==> src/rtl/divexec_if.sv <==
// Issue-queue / CDB handshake bundle for the divexec divide unit.
// Modport "slave" is the divider's view; "master" is the environment (queue + arbiter).
interface divexec_if #(
    parameter int WIDTH = 32,
    parameter int TAG_W = 6
);
    logic             issuediv_ready;
    logic [TAG_W-1:0] issuediv_rdtag;
    logic [WIDTH-1:0] issuediv_rsdata;
    logic [WIDTH-1:0] issuediv_rtdata;
    logic             issuediv_done;
    logic             divcdb_req;
    logic [TAG_W-1:0] divcdb_tag;
    logic [WIDTH-1:0] divcdb_data;
    logic             divcdb_grant;

    modport slave (
        input  issuediv_ready, issuediv_rdtag, issuediv_rsdata, issuediv_rtdata, divcdb_grant,
        output issuediv_done, divcdb_req, divcdb_tag, divcdb_data
    );

    modport master (
        output issuediv_ready, issuediv_rdtag, issuediv_rsdata, issuediv_rtdata, divcdb_grant,
        input  issuediv_done, divcdb_req, divcdb_tag, divcdb_data
    );
endinterface

==> src/rtl/divexec.sv <==
// Iterative restoring divider: accepts one op from the divide issue queue, holds the tagged quotient on the CDB until granted.
// Define DIVEXEC_SIGNED_EN for two's-complement (DIV); default build is unsigned (DIVU).
module divexec #(
    parameter int WIDTH = 32,
    parameter int TAG_W = 6
) (
    input  logic     clk,
    input  logic     reset,
    divexec_if.slave bus
);
    localparam int CNT_W = $clog2(WIDTH + 1);

    typedef enum logic [1:0] {IDLE, BUSY, DONE} state_t;

    state_t           r_state, w_next;
    logic [CNT_W-1:0] r_count;
    logic [WIDTH-1:0] r_rem, r_quo, r_dvs;
    logic [TAG_W-1:0] r_tag;
    logic             r_neg, r_dz;

    logic             w_accept;
    logic [WIDTH-1:0] w_mag_rs, w_mag_rt;
    logic             w_sign;
    logic [WIDTH:0]   w_rem_sh;
    logic             w_ge;
    logic [WIDTH-1:0] w_rem_nx, w_result;

`ifdef DIVEXEC_SIGNED_EN
    always_comb begin
        w_mag_rs = bus.issuediv_rsdata[WIDTH-1] ? -bus.issuediv_rsdata : bus.issuediv_rsdata;
        w_mag_rt = bus.issuediv_rtdata[WIDTH-1] ? -bus.issuediv_rtdata : bus.issuediv_rtdata;
        w_sign   = bus.issuediv_rsdata[WIDTH-1] ^ bus.issuediv_rtdata[WIDTH-1];
    end
`else
    always_comb begin
        w_mag_rs = bus.issuediv_rsdata;
        w_mag_rt = bus.issuediv_rtdata;
        w_sign   = 1'b0;
    end
`endif

    // One restoring step: shift {rem,quo} left, trial-subtract the divisor from the widened remainder.
    always_comb begin
        w_rem_sh = {r_rem, r_quo[WIDTH-1]};
        w_ge     = w_rem_sh >= {1'b0, r_dvs};
        w_rem_nx = w_ge ? (w_rem_sh[WIDTH-1:0] - r_dvs) : w_rem_sh[WIDTH-1:0];
        w_result = r_dz ? '1 : (r_neg ? -r_quo : r_quo);
    end

    always_comb begin
        w_accept = bus.issuediv_ready &
                   ((r_state == IDLE) | ((r_state == DONE) & bus.divcdb_grant));
        w_next   = r_state;
        case (r_state)
            IDLE:    if (w_accept) w_next = BUSY;
            BUSY:    if (r_count == CNT_W'(1)) w_next = DONE;
            DONE:    if (bus.divcdb_grant) w_next = w_accept ? BUSY : IDLE;
            default: w_next = IDLE;
        endcase
        bus.issuediv_done = w_accept;
        bus.divcdb_req    = (r_state == DONE);
        bus.divcdb_tag    = (r_state == DONE) ? r_tag : '0;
        bus.divcdb_data   = (r_state == DONE) ? w_result : '0;
    end

    always_ff @(posedge clk or negedge reset) begin
        if (!reset) begin
            r_state <= IDLE;
        end else begin
            r_state <= w_next;
        end
    end

    always_ff @(posedge clk or negedge reset) begin
        if (!reset) begin
            r_count <= '0;
            r_rem   <= '0;
            r_quo   <= '0;
            r_dvs   <= '0;
            r_tag   <= '0;
            r_neg   <= 1'b0;
            r_dz    <= 1'b0;
        end else if (w_accept) begin
            r_count <= CNT_W'(WIDTH);
            r_rem   <= '0;
            r_quo   <= w_mag_rs;
            r_dvs   <= w_mag_rt;
            r_tag   <= bus.issuediv_rdtag;
            r_neg   <= w_sign;
            r_dz    <= (bus.issuediv_rtdata == '0);
        end else if (r_state == BUSY) begin
            r_count <= r_count - 1'b1;
            r_rem   <= w_rem_nx;
            r_quo   <= {r_quo[WIDTH-2:0], w_ge};
        end
    end
endmodule

==> src/flat_wrapper.sv <==
// flat-port wrapper written by rule: the top's interface ports become plain ports
module divexec_flat 
#(
    parameter int WIDTH = 32,
    parameter int TAG_W = 6
)
  (clk, reset, bus_issuediv_ready, bus_issuediv_rdtag, bus_issuediv_rsdata, bus_issuediv_rtdata, bus_divcdb_grant, bus_issuediv_done, bus_divcdb_req, bus_divcdb_tag, bus_divcdb_data);
  divexec_if #(.WIDTH(WIDTH), .TAG_W(TAG_W)) bus_i ();
  input  logic clk;
  input  logic reset;
  input wire logic [$bits(bus_i.issuediv_ready)-1:0] bus_issuediv_ready;
  input wire logic [$bits(bus_i.issuediv_rdtag)-1:0] bus_issuediv_rdtag;
  input wire logic [$bits(bus_i.issuediv_rsdata)-1:0] bus_issuediv_rsdata;
  input wire logic [$bits(bus_i.issuediv_rtdata)-1:0] bus_issuediv_rtdata;
  input wire logic [$bits(bus_i.divcdb_grant)-1:0] bus_divcdb_grant;
  output wire logic [$bits(bus_i.issuediv_done)-1:0] bus_issuediv_done;
  output wire logic [$bits(bus_i.divcdb_req)-1:0] bus_divcdb_req;
  output wire logic [$bits(bus_i.divcdb_tag)-1:0] bus_divcdb_tag;
  output wire logic [$bits(bus_i.divcdb_data)-1:0] bus_divcdb_data;
  assign bus_i.issuediv_ready = bus_issuediv_ready;
  assign bus_i.issuediv_rdtag = bus_issuediv_rdtag;
  assign bus_i.issuediv_rsdata = bus_issuediv_rsdata;
  assign bus_i.issuediv_rtdata = bus_issuediv_rtdata;
  assign bus_i.divcdb_grant = bus_divcdb_grant;
  assign bus_issuediv_done = bus_i.issuediv_done;
  assign bus_divcdb_req = bus_i.divcdb_req;
  assign bus_divcdb_tag = bus_i.divcdb_tag;
  assign bus_divcdb_data = bus_i.divcdb_data;
  divexec #(.WIDTH(WIDTH), .TAG_W(TAG_W)) u_core (.clk(clk), .reset(reset), .bus(bus_i));
endmodule
==> config.mk <==
export PLATFORM = ihp-sg13g2
export DESIGN_NAME = divexec_flat
export DESIGN_NICKNAME = d
export VERILOG_FILES = /design/src/rtl/divexec_if.sv /design/src/rtl/divexec.sv /design/src/flat_wrapper.sv
export SDC_FILE = /design/constraint.sdc
export NUM_CORES = 1
export LEC_CHECK = 0
export ABC_AREA = 1
export BUFFER_PORTS_ARGS = -buffer_cell sg13g2_buf_2
export CORE_UTILIZATION = 57
export DETAILED_ROUTE_END_ITERATION = 6
export MAX_ROUTING_LAYER = Metal4
export PLACE_DENSITY = 0.83
export SLEW_MARGIN = 30
export SYNTH_ARGS = -nofsm -noshare
export SYNTH_HDL_FRONTEND = slang
export SYNTH_SLANG_ARGS = --single-unit
==> constraint.sdc <==
create_clock -name clk -period 3.34 [get_ports clk]
set_input_delay 0.167 -clock clk [delete_from_list [all_inputs] [get_ports clk]]
set_output_delay 0.167 -clock clk [all_outputs]
set_load 0.01 [all_outputs]
==> flow_summary.toml, run 1 <==
[synthesis]
synth-seq-area-share = 0.467
synth.avg_cell_area_sq_um = 14.5
muxShareOfSynthArea = 0.0265
synth_xor_area_frac = 0.0399
synth_area_sq_um = 11600
synthTopCellsByCount = "o21ai_1 (122), dfrbpq_1 (111), inv_1 (110)"
synth_top_area_frac = 0.467
ys_types = 28
synth_compound_area_frac = 0.193
yosysMostFrequentCell = "o21ai_1"
ys_top_cells_by_area = "dfrbpq_1 (47%), o21ai_1 (9.5%), a21oi_1 (6.6%)"
netlist_instances = 804
ys_seq_elements = 111
syn-num-nets = 878
synth_comb_area_leader = "compound AO/OA/AOI/OAI gates"
synth_warnings = 1
synthFlopType = "dfrbpq_1"
yosys.area_share.simple = 0.180
synth_top_area_cell = "dfrbpq_1"

[clocking]
cts_buffers = 17
postCtsResizedCells = 0
clk_pin_slew_ps = 30
cts_tree = "built"
h-tree-depth = 4
cts-hold-fix-buffers = 0
clock_latency_ps = 300
cts_setup_buffers = 0
clkSinkCount = 111
clockBufferDepth = 2
cts_root_buf = "buf_8"

[layout]
final_nets = 1040
final_area_sq_um = 13500
num_antenna_cells = 0
synthToLayoutAreaGrowth_pct = 15.7
drive_gt1_frac = 0.179
utilization = 0.675

[floorplan]
initial_core_util = 0.583
rows = 37
chipWidth_microns = 178
fp.dieH_microns = 178
n_tap_cell = 0
die_area_sq_um = 31600
pin_count = 114
coreArea_sq_um = 19900

[setup_path]
crit_arrival_ps = 3060
r2r_start = "u_core.r_dvs[0]"
criticalPathCategory = "reg2reg"
crit_end = "u_core.r_rem[0]"
slowest_stage = "dfrbpq_1"
startpoint_type = "flip-flop"
cp.required_ps = 3510
cp-startpoint = "u_core.r_dvs[0]"
r2r_slack_ps = 450
critPathMaxStageDelay_ps = 200
cp_max_fo = 8
reg2reg_depth = 40
crit_top_cell = "nand2_2"
crit_path_end_kind = "flip-flop"
r2r-end = "u_core.r_rem[0]"

[route]
wl_mm = 21.7
wire_per_inst_microns = 22.5
dr.pass1.iters = 4
vias = 5731
drt-initial-drc-count = 293
antenna_left = 0
vias_per_cell = 5.94
drc_errors = 0

[pwr]
p_per_area_nw_per_um2 = 523
cellLeakagePower_nw = 491
power.total_mw = 7.03
ir_drop_v = 0.0154

[timing]
worstMarginPinSlew_ps = 279
final.setup_skew_ps = 8.65
tns_ps = 0
finalMaxSlewViolations = 0
period_needed_ps = 2890
fin_crit_sh = 0.866
slew_headroom = 0.889
drv_fanout = 1
grt_setup_unrepaired = "false"
hold_viol_final = 0
setup_viol = 0
fmax_mhz = 346
hold_ws_ps = 33.5

[placed_design]
gp_congestion = 0.720
hpwl_mm = 17.6
dpl_cell_area_sq_um = 12700
port_buffers = 113

[global_routing]
antenna_found_initial = 0
grt_max_degree = 17
grt_pass1_wl_mm = 34.6
grt_pass1_vias = 5680
grt_overflow = 0
grt_use_total = 0.131

[hold_path]
min_path_type = "in2reg"

[run_status]
violations = "max-fanout violations"
outcome = "finished with violations"

[job]
maxCapViolCount = 0
[layout make-up]
cell class | instances | area [sq um]
fillers | 984 | 6480
flip-flops and latches | 111 | 5440
multi-input cells | 542 | 5120
clock inverters | 1 | 5.44
clock buffers | 17 | 749
repair buffers | 181 | 1520
inverters | 113 | 624
[worst max-delay path: cells and delay by family (launching register included)]
| family | cells | cell delay (ps) |
|---|---|---|
| and+or+nand+nor | 34 | 1950 |
| AOI/OAI and AO/OA | 3 | 260 |
| DFF | 1 | 200 |
| buffers and inverters | 3 | 390 |
[worst min-delay path by stage]
stage | to | from | cells past startpoint | slack, ps
floorplan | u_core.r_count[0] | reset | 0 | 260
global placement | u_core.r_rem[29] | u_core.r_rem[29] | 2 | 290
detailed placement | u_core.r_count[5] | u_core.r_count[5] | 1 | 290
CTS | u_core.r_tag[0] | bus_issuediv_rdtag[0] | 3 | 5
global route | u_core.r_tag[2] | bus_issuediv_rdtag[2] | 3 | 10
finish | u_core.r_tag[0] | bus_issuediv_rdtag[0] | 3 | 30
[through the flow]
step / std cells / worst slack, ps
final: 965 / 449
after global routing: 965 / 182
after CTS: 965 / 450
after detailed placement: 947 / 466
after global placement: 947 / 587
after floorplan: 804 / 968
[layer usage]
layer   vias to the layer above  wire (microns)  global-route usage
Metal1                     3057               -                   -
Metal2                     2520           11300               0.237
Metal3                      154            9500               0.148
Metal4                        0             876             0.00228
Metal5                        -               0                   -
[kinds of logic after synthesis]
kind of cell,count (synthesis)
AND/OR/NAND/NOR,252
AO/OA/AOI/OAI,241
buffers and inverters,151
flip-flops,111
XOR/XNOR,32
multiplexers,17
[sequential cells by signal, summed over array words and instances, names as in the netlist]
register	count
u_core.r_state	2
u_core.r_count	6
u_core.r_dz	1
u_core.r_rem	32
u_core.r_quo	32
u_core.r_tag	6
u_core.r_dvs	32
[report_power, final]
group	switching, mW	internal [mW]	total [mW]
sequential	0.264	2.80	3.06
clock	0.365	0.718	1.08
combinational	1.72	1.17	2.89
total	2.35	4.68	7.03
[layout by cell type (no fill, tap or decap), types with 2 or more instances in the layout]
master	synthesis	final
xnor2_1	18	18
nand2b_1	14	14
nand3_1	13	13
xor2_1	14	14
nor4_1	9	9
nand2_1	92	92
nand2_2	36	36
nor2b_1	10	10
nor2_1	67	67
buf_2	0	114
a21oi_1	85	85
buf_16	3	16
a22oi_1	33	33
and2_1	4	4
o21ai_1	122	122
inv_2	2	2
dfrbpq_1	111	111
inv_1	110	111
mux2_1	17	17
nor2_2	3	3
buf_1	30	67
Power figures use the tool's default switching activity.
==> run 2, diff against run 1 <==
--- a/config.mk
+++ b/config.mk
@@ -8,6 +8,7 @@
 export ABC_AREA = 1
 export BUFFER_PORTS_ARGS = -buffer_cell sg13g2_buf_2
 export CORE_UTILIZATION = 57
+export CTS_BUF_LIST = sg13g2_buf_4 sg13g2_buf_8 sg13g2_buf_16
 export DETAILED_ROUTE_END_ITERATION = 6
 export MAX_ROUTING_LAYER = Metal4
 export PLACE_DENSITY = 0.83
==> constraint.sdc (replaced) <==
create_clock -name clk -period 3 [get_ports clk]
set_input_delay 0.15 -clock clk [delete_from_list [all_inputs] [get_ports clk]]
set_output_delay 0.15 -clock clk [all_outputs]
set_load 0.01 [all_outputs]
==> run 2 against run 1 <==
Net effect: the flow still finishes with violations (max-fanout violations); worst setup slack worse by 220 ps; clock skew is 9.8 ps higher; hold slack worse by 22 ps.
==> flow_summary.toml, run 2 (synthesized netlist as in run 1, its figures left out) <==
[layout]
final_cell_mix = "o21ai_1 (122), buf_2 (116), inv_1 (111), dfrbpq_1 (110), nand2_1 (92)"
reg.largest.list = "u_core.r_dvs: 32 flops, u_core.r_quo: 32 flops, u_core.r_rem: 32 flops"
drive_gt1_frac = 0.186
stdcell_count = 978
multi_input_area_sq_um = 5120
num_antenna_cells = 0
layout_commonest_cell = "o21ai_1"
utilization = 0.685
final_nets = 1053
synthToLayoutAreaGrowth_pct = 17.3
seq_area_sq_um = 5440
final_area_sq_um = 13700
fillers = 953

[setup_path]
slowest_stage = "dfrbpq_2"
cp.required_ps = 3160
crit_path_end_kind = "flip-flop"
crit_arrival_ps = 2940
startpoint_type = "flip-flop"
cp_max_fo = 6
crit_top_cell = "nand2_2"
critPathMaxStageDelay_ps = 190
criticalPathCategory = "reg2reg"

[floorplan]
initial_core_util = 0.583
n_tap_cell = 0
die_area_sq_um = 31600
pin_count = 114
coreArea_sq_um = 19900
chipWidth_microns = 178
fp.dieH_microns = 178
rows = 37

[timing]
fmax_mhz = 360
drv_fanout = 1
finalMaxSlewViolations = 0
fin_ws_ps = 224
fin_crit_sh = 0.925
hold_viol_final = 0
period_needed_ps = 2780
slew_headroom = 0.880
final.setup_skew_ps = 18.4
worstMarginPinSlew_ps = 300
hold_ws_ps = 12.0
setup_viol = 0
tns_ps = 0

[placed_design]
place_ws_ps = 172
gp_congestion = 0.715
dpl_cell_area_sq_um = 12700
hpwl_mm = 17.8
port_buffers = 113
dpl.cell_count = 948

[pwr]
ir_drop_v = 0.0195
p_per_area_nw_per_um2 = 587
power.total_mw = 8.01
cellLeakagePower_nw = 490

[route]
vias = 5818
vias_per_cell = 5.95
wire_per_inst_microns = 23.1
wl_mm = 22.6
antenna_left = 0
drt-initial-drc-count = 356
dr.pass1.iters = 5
drc_errors = 0

[clocking]
h-tree-depth = 4
clockBufferDepth = 2
cts_root_buf = "buf_8"
cts_tree = "built"
clk_pin_slew_ps = 30
clock_latency_ps = 310
clkSinkCount = 111
cts_buffers = 17

[global_routing]
grt_overflow = 0
grt_max_degree = 17
grt_pass1_vias = 5776
antenna_found_initial = 0
grt_use_total = 0.134
grt_pass1_wl_mm = 35.7

[job]
maxCapViolCount = 0

[run_status]
outcome = "finished with violations"
violations = "max-fanout violations"

[hold_path]
min_path_type = "in2reg"
-- run 2: cell type report --
class	count	share of cell area
clock buffer	17	0.0549
timing repair buffer	194	0.125
sequential	111	0.398
inverter	113	0.0457
multi-input combinational	542	0.375
clock inverter	1	0.000399
-- run 2: what timing repair did --
action	CTS	global route
endpoints found under the hold margin	1	2
setup buffers	0	9
hold buffers	1	2
setup endpoints to repair	0	19
resized for setup	0	13
-- run 2: path summary, 6_finish.rpt --
| check | start | cells after the start | slack (ps) | endpoint |
|---|---|---|---|---|
| max | u_core.r_dvs[0] | 41 | 220 | u_core.r_rem[12] |
| min | bus_issuediv_rdtag[1] | 3 | 10 | u_core.r_tag[1] |
| max reg2reg | u_core.r_dvs[0] | 41 | 220 | u_core.r_rem[12] |
| min reg2reg | u_core.r_count[5] | 1 | 300 | u_core.r_count[5] |
| max in group asynchronous | reset | 5 | 2010 | u_core.r_quo[24] |
| min in group asynchronous | reset | 1 | 40 | u_core.r_tag[4] |
-- run 2: power by group --
part	internal, mW	switching, mW
combinational	1.41	1.98
sequential	3.12	0.302
clock	0.800	0.405
-- run 2: worst max-delay path: cells and delay by family (launching register included) --
family | cells | cell delay, ps
AOI/OAI and AO/OA | 5 | 380
buffers and inverters | 4 | 330
DFF | 1 | 190
and+or+nand+nor | 32 | 1740
-- run 2: per-layer routing --
| layer | wire length (microns) | up-vias | GRT usage |
|---|---|---|---|
| Metal5 | 0 | - | - |
| Metal4 | 894 | 0 | 0.00143 |
| Metal3 | 9590 | 179 | 0.149 |
| Metal2 | 12100 | 2559 | 0.247 |
| Metal1 | - | 3080 | - |
